### config.mk
export PLATFORM = asap7
export DESIGN_NAME = fifo_uart_tx
export DESIGN_NICKNAME = d
export VERILOG_FILES = /design/src/rtl/fifo_uart_pkg.sv /design/src/rtl/uart_baud_tick.sv /design/src/rtl/fifo_uart_tx.sv
export SDC_FILE = /design/constraint.sdc
export NUM_CORES = 1
export LEC_CHECK = 0
export ABC_AREA = 1
export BUFFER_PORTS_ARGS = -buffer_cell BUFx2_ASAP7_75t_R
export CORE_MARGIN = 0.75
export CORE_UTILIZATION = 52
export CORNER = TC
export CTS_CLUSTER_SIZE = 40
export DETAILED_ROUTE_END_ITERATION = 16
export GPL_ROUTABILITY_DRIVEN = 0
export GPL_TIMING_DRIVEN = 0
export PLACE_DENSITY = 0.77
export RECOVER_POWER = 50
export SYNTH_ARGS = -nofsm -noshare
export SYNTH_HDL_FRONTEND = slang
export SYNTH_SLANG_ARGS = --single-unit
### constraint.sdc
# times in ps, capacitances in fF
create_clock -name clk -period 370 [get_ports clk]
set_clock_uncertainty 10 [all_clocks]
set_input_delay 74 -clock clk [delete_from_list [all_inputs] [get_ports clk]]
set_output_delay 74 -clock clk [all_outputs]
set_load 1 [all_outputs]
### src/rtl/fifo_uart_pkg.sv
// Shared types and helpers for the FIFO-drain UART transmitter.
//   tx_state_e : transmitter frame state
//   cnt_width  : bit-period counter width for a given CLKS_PER_BIT
//   frame_len  : clk cycles from one pop edge to the next possible pop edge
package fifo_uart_pkg;

  typedef enum logic [2:0] {
    StIdle,
    StStart,
    StData,
    StParity,
    StStop
  } tx_state_e;

  function automatic int unsigned cnt_width(input int unsigned clks_per_bit);
    return (clks_per_bit > 1) ? $clog2(clks_per_bit) : 1;
  endfunction

  function automatic int unsigned frame_len(input int unsigned data_width,
                                            input int unsigned clks_per_bit,
                                            input int unsigned parity_en,
                                            input int unsigned stop_bits);
    return (1 + data_width + parity_en + stop_bits) * clks_per_bit;
  endfunction

endpackage

### src/rtl/uart_baud_tick.sv
// Free-running bit-period counter.
//   clk, reset_n : clock, async active-low reset
//   restart      : force the count back to 0 on the next edge
//   tick         : high while the count is CLKS_PER_BIT-1 (last clk of a bit)
module uart_baud_tick
  import fifo_uart_pkg::*;
#(
  parameter int unsigned CLKS_PER_BIT = 16
) (
  input  logic clk,
  input  logic reset_n,
  input  logic restart,
  output logic tick
);

  localparam int unsigned CntW = cnt_width(CLKS_PER_BIT);
  localparam logic [CntW-1:0] CntMax = CntW'(CLKS_PER_BIT - 1);

  logic [CntW-1:0] count_q;

  assign tick = (count_q == CntMax);

  always_ff @(posedge clk or negedge reset_n) begin
    if (!reset_n) begin
      count_q <= '0;
    end else if (restart || tick) begin
      count_q <= '0;
    end else begin
      count_q <= count_q + CntW'(1);
    end
  end

endmodule

### src/rtl/fifo_uart_tx.sv
// Drains a show-ahead FIFO one word at a time onto a UART tx line.
//   clk, reset_n  : clock, async active-low reset
//   enable        : permits new pops; an in-flight frame always completes
//   fifo_empty    : FIFO empty flag
//   fifo_rd_data  : FIFO head word, valid while fifo_empty=0
//   fifo_rd_en    : pop strobe (combinational)
//   tx            : serial line, registered, idles high
//   busy          : frame in progress
//   frame_done    : pulse in the last clk of the final stop bit
module fifo_uart_tx
  import fifo_uart_pkg::*;
#(
  parameter int unsigned DATA_WIDTH   = 8,
  parameter int unsigned CLKS_PER_BIT = 16,
  parameter bit          PARITY_EN    = 1'b0,
  parameter bit          PARITY_ODD   = 1'b0,
  parameter int unsigned STOP_BITS    = 1
) (
  input  logic                  clk,
  input  logic                  reset_n,
  input  logic                  enable,
  input  logic                  fifo_empty,
  input  logic [DATA_WIDTH-1:0] fifo_rd_data,
  output logic                  fifo_rd_en,
  output logic                  tx,
  output logic                  busy,
  output logic                  frame_done
);

  localparam int unsigned IdxW = (DATA_WIDTH > 1) ? $clog2(DATA_WIDTH) : 1;
  localparam logic [IdxW-1:0] LastIdx = IdxW'(DATA_WIDTH - 1);
  localparam logic LastStop = (STOP_BITS == 2);

  tx_state_e             state_q;
  logic [DATA_WIDTH-1:0] shift_q;
  logic                  parity_q;
  logic [IdxW-1:0]       bit_idx_q;
  logic                  stop_idx_q;

  logic bit_tick;
  logic last_stop_cycle;
  logic pop;

  uart_baud_tick #(
    .CLKS_PER_BIT(CLKS_PER_BIT)
  ) u_baud (
    .clk    (clk),
    .reset_n(reset_n),
    .restart(pop),
    .tick   (bit_tick)
  );

  assign last_stop_cycle = (state_q == StStop) && bit_tick && (stop_idx_q == LastStop);
  // Chaining: a pop in the final stop cycle starts the next frame with no idle gap.
  assign pop        = enable && !fifo_empty && ((state_q == StIdle) || last_stop_cycle);
  // The state flops are already held in reset; gating here only keeps the FIFO untouched.
  assign fifo_rd_en = pop && reset_n;
  assign busy       = (state_q != StIdle);
  assign frame_done = last_stop_cycle;

  always_ff @(posedge clk or negedge reset_n) begin
    if (!reset_n) begin
      state_q    <= StIdle;
      tx         <= 1'b1;
      shift_q    <= '0;
      parity_q   <= 1'b0;
      bit_idx_q  <= '0;
      stop_idx_q <= 1'b0;
    end else if (pop) begin
      state_q    <= StStart;
      tx         <= 1'b0;
      shift_q    <= fifo_rd_data;
      parity_q   <= (^fifo_rd_data) ^ PARITY_ODD;
      bit_idx_q  <= '0;
      stop_idx_q <= 1'b0;
    end else if (bit_tick) begin
      unique case (state_q)
        StIdle: ;
        StStart: begin
          tx      <= shift_q[0];
          shift_q <= shift_q >> 1;
          state_q <= StData;
        end
        StData: begin
          if (bit_idx_q == LastIdx) begin
            bit_idx_q <= '0;
            if (PARITY_EN) begin
              state_q <= StParity;
              tx      <= parity_q;
            end else begin
              state_q <= StStop;
              tx      <= 1'b1;
            end
          end else begin
            bit_idx_q <= bit_idx_q + IdxW'(1);
            tx        <= shift_q[0];
            shift_q   <= shift_q >> 1;
          end
        end
        StParity: begin
          state_q <= StStop;
          tx      <= 1'b1;
        end
        StStop: begin
          if (stop_idx_q == LastStop) begin
            state_q    <= StIdle;
            stop_idx_q <= 1'b0;
          end else begin
            stop_idx_q <= 1'b1;
          end
        end
        default: ;
      endcase
    end
  end

endmodule

==> metrics, run 1 <==
Overflow after GRT 0; fin cells 241; nets 208; Worst Hold Slack 21.7 ps; Tmin final 357 ps; Max IR drop VDD 0.00131 V; Max Slew Vio Count 0; clock sinks 19; # H-tree levels 1; Worst-path clk slew 34 ps; reg2reg start u_baud.count_q[0]; commonest non-fill, non-tap cells in the layout 25 x INVx1, 22 x OAI21x1, 21 x NAND2x1; worst skew pair latency 46 ps; Detail Placement HPWL 269 um; drt first pass iters 3; Seq/Total Area, Yosys 34.7%; WL/cell 1.43 um; vias in the first global route 1368; IO Count 16; Net Sw Power 0.0240 mW; Setup crit end kind primary output; synth unique cells 24; CP Class register to primary output; DIE AREA 61.2 um^2; CTS Buf Count 3; CP Launch Type register; Seq pwr share 53.1%; all-layer global routing usage 7.70%; total internal power 0.0546 mW; Pleak 20.3 nW; Layout area overhead 18.0%; Fin. Hold Viols 0; Hold Crit Class input pin to asynchronous set/reset pin; most common cell after layout, fill and taps aside INVx1; fillers 205; 1st-iter DRT viols 23; Post-DRT Antenna Nets 0; max cap viols 0; Core Region 38.9 um^2; Synthesis Warnings 1; largest net degree at the start of global routing 21; clock group share of total power 37.5%; Req. time, crit path 286 ps; DRC Markers 0; # rows 23; unrepaired setup endpoints after global routing false; dpl cells 235; diode count 0; Combinational Power Share 9.3%; WP data arrival 273 ps; CTS tree done; status completed; CTS Hold Bufs 0; post-synthesis cell count 156; via count 1363; Die Ht 7.82 um; power per cell area 3210 mW/mm^2; layout cell share with drive strength beyond 1 25.1%; Port Buf Inserts 15; die width 7.82 um; Rel. slew slack 69.1%; #FFs+latches synth 19; sum of negative setup slack 0 ps; FF/Latch Area 7.20 um^2; Post-Synthesis Cell Area 20.8 um^2; switching part of the total 30.5%; Multi-input gate area 12.0 um^2; CP Launch Point state_q[1]; first-pass GRT wire length 588 um; Mean Syn Cell Area 0.133 um^2; drt total wl 344 um; Starting Density 53.4%; final setup fails 0; Via-to-Cell Ratio 5.66; Clk Tree Root Cell BUFx2; crit-path max FO 10; clock tree buffer depth 2; final worst path period share 96.5%; f_max 2800 MHz; Worst-Margin Slew 99.0 ps
==> worst paths after layout <==
check,end,slack (ps),cells after the start
min reg2reg,shift_q[7],45,1
max in group asynchronous,tx,274,1
max,fifo_rd_en,13,6
min in group clk,shift_q[7],36,3
max reg2reg,shift_q[4],46,7
min,shift_q[2],22,1
==> power by group through the flow <==
stage	combinational (mW)	sequential, mW	clock [mW]
floorplan	0.00335	0.0433	0
detailed placement	0.00724	0.0433	0
global placement	0.00714	0.0433	0
CTS	0.00726	0.0418	0.0297
global route	0.00779	0.0417	0.0314
finish	0.00734	0.0418	0.0295
==> registers in the layout, summed over array words and instances (netlist names) <==
register	count
bit_idx_q	3
shift_q	8
state_q	3
tx	1
u_baud.count_q	4
==> critical path, cell delays in order, from the launching register on <==
cell and delay [ps]:
DFFASRHQNx1 70, AND2x2 34, INVx1 13, AOI21x1 28, BUFx6f 33, AND3x1 27, BUFx2 19
==> synthesized netlist by cell type (all sizes together) <==
library cell,count,area share [%]
OAI21,22,12
OR2,2,0.84
INV,27,5.9
AND2,7,3.2
NAND3,14,11
BUF,3,1.5
AO21,3,1.3
NOR2,13,6.3
DFFASRHQN,19,35
OA21,2,0.98
OR3,1,0.42
TIEHI,1,0.21
XOR2,1,0.77
NAND2,29,14
AOI21,6,3.4
AND3,5,2.1
AOI211,1,0.84
==> cells by family (layout without fill, tap and decap cells) <==
kind of cell	Yosys count	after routing	share of synthesized area, %
buffers and inverters	30	51	7.37
other	1	19	0.211
and+or+nand+nor	71	71	38.2
DFF	19	19	34.7
AOI/OAI and AO/OA	34	34	18.8
xor gates and xnor gates	1	1	0.772
==> timing repair <==
item	in CTS	in global routing
resized for setup	1	2
setup buffers	0	2
pin swaps	0	0
endpoints found under the setup margin	1	1
==> layout make-up <==
class                   instances  area share, %
multi-input cells             106           48.9
flip-flops and latches         19           29.4
clock buffers                   4           1.19
plain buffers                   3           1.49
repair buffers                 17           5.17
well taps                      46           5.47
inverters                      27           4.99
tie cells                      19           3.39
==> layer usage <==
metal	global-route usage, %	routed length, um	share of wire, %
M7	0	0	0
M2	16.5	128	37
M3	17.0	186	54
M5	2.44	9	2.6
M4	1.26	19	5.5
M6	0	0	0
==> per-stage QoR <==
stage               instance area, um^2  power [mW]  utilization (%)  setup slack [ps]
finish                             24.5      0.0786             63.0              13.1
global route                       24.5      0.0809             63.0              2.66
CTS                                24.3      0.0788             62.5              3.69
detailed placement                 24.0      0.0505             61.7              44.7
global placement                   24.0      0.0504             61.7              46.9
floorplan                          21.6      0.0466                -              74.8
No activity file was read; power rests on OpenSTA's default activity.
==> run 2: changes to the inputs <==
- CORE_UTILIZATION: 52 -> 59
- PLACE_DENSITY: 0.77 -> 0.85
==> run 2 against run 1 <==
- sequential power about the same
- critical endpoint unchanged
- global-route usage about the same
- clock power increased by 2%
- sequential cell count unchanged
- die area decreased by 9.6%
- design area decreased by 0.18%
==> metrics, run 2 (same netlist as run 1, synthesis figures left out) <==
Detail Placement HPWL 256 um (was 269 um); R2R setup slack 46 ps (about the same); Setup crit end kind primary output (unchanged); all-layer global routing usage 7.73% (was 7.70%); commonest non-fill, non-tap cells in the layout 25 x INVx1, 22 x OAI21x1, 21 x NAND2x1, 21 x BUFx2 (was 25 x INVx1, 22 x OAI21x1, 21 x NAND2x1); largest net degree at the start of global routing 21 (unchanged); slowest CP cell DFFASRHQNx1 (unchanged); unrepaired setup endpoints after global routing false (unchanged); worst r2r dst shift_q[3] (was shift_q[4]); clock tree buffer depth 2 (unchanged); WL/cell 1.33 um (was 1.43 um); sum of negative setup slack 0 ps (unchanged); biggest regs shift_q x8, u_baud.count_q x4 (unchanged); CTS Buf Count 3 (unchanged); Via-to-Cell Ratio 5.88 (was 5.66); reg2reg start u_baud.count_q[0] (unchanged); drt first pass iters 2 (was 3); Worst-path clk slew 34 ps (about the same); worst skew pair latency 46 ps (about the same); Core Util, Final 73.4% (was 63.0%); clock group share of total power 38.0% (was 37.5%); Pleak 20.4 nW (was 20.3 nW); fin cells 238 (was 241); final setup fails 0 (unchanged); CTS tree done (unchanged); drt total wl 317 um (was 344 um); Hold Crit Class input pin to asynchronous set/reset pin (unchanged); Port Buf Inserts 15 (unchanged); Max Slew Vio Count 0 (unchanged); Seq pwr share 52.8% (was 53.1%); f_max 2880 MHz (was 2800 MHz); Critical Path, Cell by Cell AND2x2 > INVx1 > AOI21x1 > BUFx6f > AND3x1 > BUFx2 (unchanged); Post-Place Worst Slack 49.1 ps (was 44.7 ps); status completed (unchanged); switching part of the total 30.9% (was 30.5%); crit-path max FO 10 (unchanged); CP Launch Point state_q[1] (unchanged); max cap viols 0 (unchanged); diode count 0 (unchanged); Core Region 33.4 um^2 (was 38.9 um^2); Post-DRT Antenna Nets 0 (unchanged); Largest Register shift_q (unchanged); final worst setup slack 22.6 ps (was 13.1 ps); final worst path period share 93.9% (was 96.5%); Req. time, crit path 286 ps (about the same); via count 1400 (was 1363); first-pass GRT wire length 567 um (was 588 um); # rows 21 (was 23); R2R depth 7 (unchanged); dpl cells 231 (was 235); layout cell share with drive strength beyond 1 25.5% (was 25.1%); Fin. Hold Viols 0 (unchanged); Layout area overhead 17.8% (was 18.0%); Largest register FFs 8 (unchanged); M4 Wirelength 22 um (was 19 um); power per cell area 3230 mW/mm^2 (was 3210 mW/mm^2); Max IR drop VDD 0.00305 V (was 0.00131 V); Rel. slew slack 69.5% (was 69.1%); Routed M2 length 117 um (was 128 um); 1st-iter DRT viols 4 (was 23); Worst-Margin Slew 97.7 ps (was 99.0 ps); nets 209 (was 208); Tmin final 347 ps (was 357 ps); WP data arrival 263 ps (was 273 ps); DRC Markers 0 (unchanged); DIE AREA 55.3 um^2 (was 61.2 um^2); Overflow after GRT 0 (unchanged); vias in the first global route 1337 (was 1368); clock sinks 19 (unchanged); die width 7.43 um (was 7.82 um); M3 WL post-DR 167 um (was 186 um); Worst Setup EP fifo_rd_en (unchanged); CP Launch Type register (unchanged); Critical Path Max Stage Delay 70 ps (about the same); Clk Tree Root Cell BUFx2 (unchanged); Starting Density 62.3% (was 53.4%); CP Class register to primary output (unchanged); total internal power 0.0546 mW (about the same); Net Sw Power 0.0244 mW (was 0.0240 mW); Combinational Power Share 9.2% (was 9.3%); Die Ht 7.43 um (was 7.82 um); IO Count 16 (unchanged); most common cell after layout, fill and taps aside INVx1 (unchanged); # H-tree levels 1 (unchanged)
run 2: cell count changes in the layout (fill, tap and decap cells not counted), sizes merged:
| cell | before | now |
|---|---|---|
| BUF | 24 | 25 |
run 2: worst min-delay path by stage:
stage / from / end / slack (ps) / cells past startpoint
after floorplan: reset_n / tx / 37 / 0
after global placement: tx / tx / 47 / 1
after detailed placement: shift_q[7] / shift_q[7] / 47 / 1
after CTS: reset_n / shift_q[4] / 22 / 1
after global routing: reset_n / shift_q[4] / 21 / 1
final: reset_n / shift_q[4] / 21 / 1
run 2: metal layers:
layer	GRT usage [%]	share of wire [%]
M7	0	0
M6	0	0
M5	2.46	3.2
M4	1.18	6.9
M3	16.5	53
M2	17.4	37
run 2: timing repair:
action	in CTS	in global routing
setup buffers	0	3
gates resized for setup	1	1
hold buffers	0	0
setup endpoints to repair	1	1
endpoints found under the hold margin	0	0
run 2: critical path: cells and delay by family (launching register included):
kind                   cells  cell delay, ps
buffers and inverters      3              63
DFF                        1              70
AOI/OAI and AO/OA          1              22
and+or+nand+nor            2              61
run 2: final cells by class:
class / instances / area (um^2)
Sequential cell: 19 / 7.20
Tie cell: 19 / 0.831
Fill cell: 163 / 8.89
Buffer: 3 / 0.365
Multi-Input combinational cell: 106 / 12.0
Inverter: 27 / 1.22
Tap cell: 42 / 1.22
Clock buffer: 4 / 0.292
Timing Repair Buffer: 18 / 1.34
run 2: power by group through the flow:
| stage | clock network (mW) | logic, mW | registers, mW |
|---|---|---|---|
| after global placement | 0 | 0.00707 | 0.0433 |
| final | 0.0300 | 0.00724 | 0.0418 |
| after detailed placement | 0 | 0.00715 | 0.0433 |
| after floorplan | 0 | 0.00335 | 0.0433 |
| after CTS | 0.0302 | 0.00717 | 0.0418 |
| after global routing | 0.0324 | 0.00770 | 0.0417 |
run 2: metrics by stage:
stage	hold slack [ps]	cell area (um^2)	total power, mW
3_3_place_gp	46.8	23.9	0.0503
4_1_cts	22.3	24.2	0.0791
2_1_floorplan	37.3	21.6	0.0466
3_5_place_dp	47.2	23.9	0.0504
6_report	20.9	24.5	0.0790
5_1_grt	21.4	24.5	0.0818
==> run 3: changes to the inputs <==
- SLEW_MARGIN: default -> 20
- clock period: 370 -> 330 ps (I/O delays scaled with it)
==> run 3 against run 2 <==
- sequential power grew 12%
- total power is 12% higher
- sequential cell count unchanged
- largest power group unchanged
==> metrics, run 3 (same netlist as run 1, synthesis figures left out) <==
final setup fails 0 (unchanged); CTS Hold Bufs 0 (unchanged); Post-DRT Antenna Nets 0 (unchanged); worst skew pair latency 46 ps (about the same); 1st-iter DRT viols 15 (was 4); biggest regs shift_q x8, u_baud.count_q x4 (unchanged); diode count 0 (unchanged); Largest Register shift_q (unchanged); WL/cell 1.39 um (was 1.33 um); IO Count 16 (unchanged); Core Region 33.4 um^2 (unchanged); Via-to-Cell Ratio 5.72 (was 5.88); Worst-path clk slew 34 ps (about the same); clock tree buffer depth 2 (unchanged); via count 1424 (was 1400); Hold Crit Class input pin to asynchronous set/reset pin (unchanged); vias in the first global route 1401 (was 1337); Core Util, Final 76.6% (was 73.4%); final worst path period share 96.7%; DR top layer M5 (unchanged); Largest register FFs 8 (unchanged); Die Ht 7.43 um (unchanged); Max Slew Vio Count 0 (unchanged); M4 Wirelength 25 um (was 22 um); CTS Buf Count 3 (unchanged); CTS tree done (unchanged); Port Buf Inserts 15 (unchanged); first-pass GRT wire length 589 um (was 567 um); most common cell after layout, fill and taps aside INVx1 (unchanged); max cap viols 0 (unchanged); sum of negative setup slack 0 ps (unchanged); # rows 21 (unchanged); f_max 3130 MHz; DIE AREA 55.3 um^2 (unchanged); status completed (unchanged); Worst-Margin Slew 98.3 ps (was 97.7 ps); dpl cells 231 (unchanged); # H-tree levels 1 (unchanged); Max IR drop VDD 0.00359 V (was 0.00305 V); DRC Markers 0 (unchanged); Routed M2 length 121 um (was 117 um); CP Class register to primary output (unchanged); fin cells 249 (was 238); WP data arrival 243 ps (was 263 ps); Post-DP Area 23.9 um^2 (unchanged); Starting Density 62.3% (unchanged); largest net degree at the start of global routing 21 (unchanged); Detail Placement HPWL 256 um (unchanged); Setup crit end kind primary output (unchanged); Overflow after GRT 0 (unchanged); clock sinks 19 (unchanged); power per cell area 3460 mW/mm^2 (was 3230 mW/mm^2); drt total wl 345 um (was 317 um); unrepaired setup endpoints after global routing false (unchanged); Layout area overhead 23.1% (was 17.8%); post-route cell area 25.6 um^2 (was 24.5 um^2); die width 7.43 um (unchanged); crit-path max FO 7 (was 10); all-layer global routing usage 8.03% (was 7.73%); Pleak 23.0 nW (was 20.4 nW); Fin. Hold Viols 0 (unchanged); commonest non-fill, non-tap cells in the layout 25 x INVx1, 22 x OAI21x1, 21 x NAND2x1 (was 25 x INVx1, 22 x OAI21x1, 21 x NAND2x1, 21 x BUFx2); Req. time, crit path 254 ps (was 286 ps); Clk Tree Root Cell BUFx2 (unchanged); Tmin final 319 ps; nets 220 (was 209); M3 WL post-DR 187 um (was 167 um); Rel. slew slack 69.3% (was 69.5%); drt first pass iters 3 (was 2); layout cell share with drive strength beyond 1 29.5% (was 25.5%); CP Launch Type register (unchanged)
## run 3: critical path, stage by stage (launching register included)
cell	delay, ps
DFFASRHQNx1	70
AND2x4	29
INVx1	12
AOI21x1	18
BUFx6f	23
AND3x1	24
BUFx2	19
## run 3: worst paths after layout
path	startpoint	end	slack [ps]	depth (start not counted)
worst max register to register	state_q[1]	shift_q[3]	25	9
min in group clk	fifo_rd_data[7]	shift_q[7]	25	3
worst max-delay path	state_q[1]	fifo_rd_en	11	6
worst min register to register	shift_q[7]	shift_q[7]	45	1
worst min-delay path	reset_n	shift_q[4]	12	1
max in group asynchronous	reset_n	tx	247	1
## run 3: power by group
| part | internal (mW) | switching, mW |
|---|---|---|
| Sequential | 0.0468 | 0 |
| Clock | 0.0124 | 0.0212 |
| Combinational | 0.00203 | 0.00612 |
## run 3: repair_timing
action | CTS | global route
pin swaps | 0 | 2
setup buffers | 5 | 9
endpoints found under the setup margin | 1 | 6
gates resized for setup | 2 | 1
## run 3: metrics by stage
stage,hold WS [ps],setup WS [ps],power [mW]
global placement,46.8,12.6,0.0564
floorplan,29.3,34.8,0.0523
detailed placement,47.2,9.09,0.0565
finish,12.5,10.8,0.0886
global route,13.1,1.93,0.0918
CTS,14.3,1.05,0.0887
## run 3: layout make-up
cell class / count / area (um^2)
Tap cell: 42 / 1.22
Tie cell: 19 / 0.831
Multi-Input combinational cell: 106 / 12.1
Clock buffer: 4 / 0.292
Buffer: 3 / 0.365
Inverter: 27 / 1.22
Timing Repair Buffer: 29 / 2.38
Sequential cell: 19 / 7.20
Fill cell: 150 / 7.80
## run 3: routing by layer
| metal | global-route usage (%) | up-vias |
|---|---|---|
| M7 | 0 | - |
| M6 | 0 | 0 |
| M5 | 2.46 | 0 |
| M4 | 1.18 | 14 |
| M3 | 17.6 | 60 |
| M2 | 17.7 | 776 |
| M1 | - | 574 |
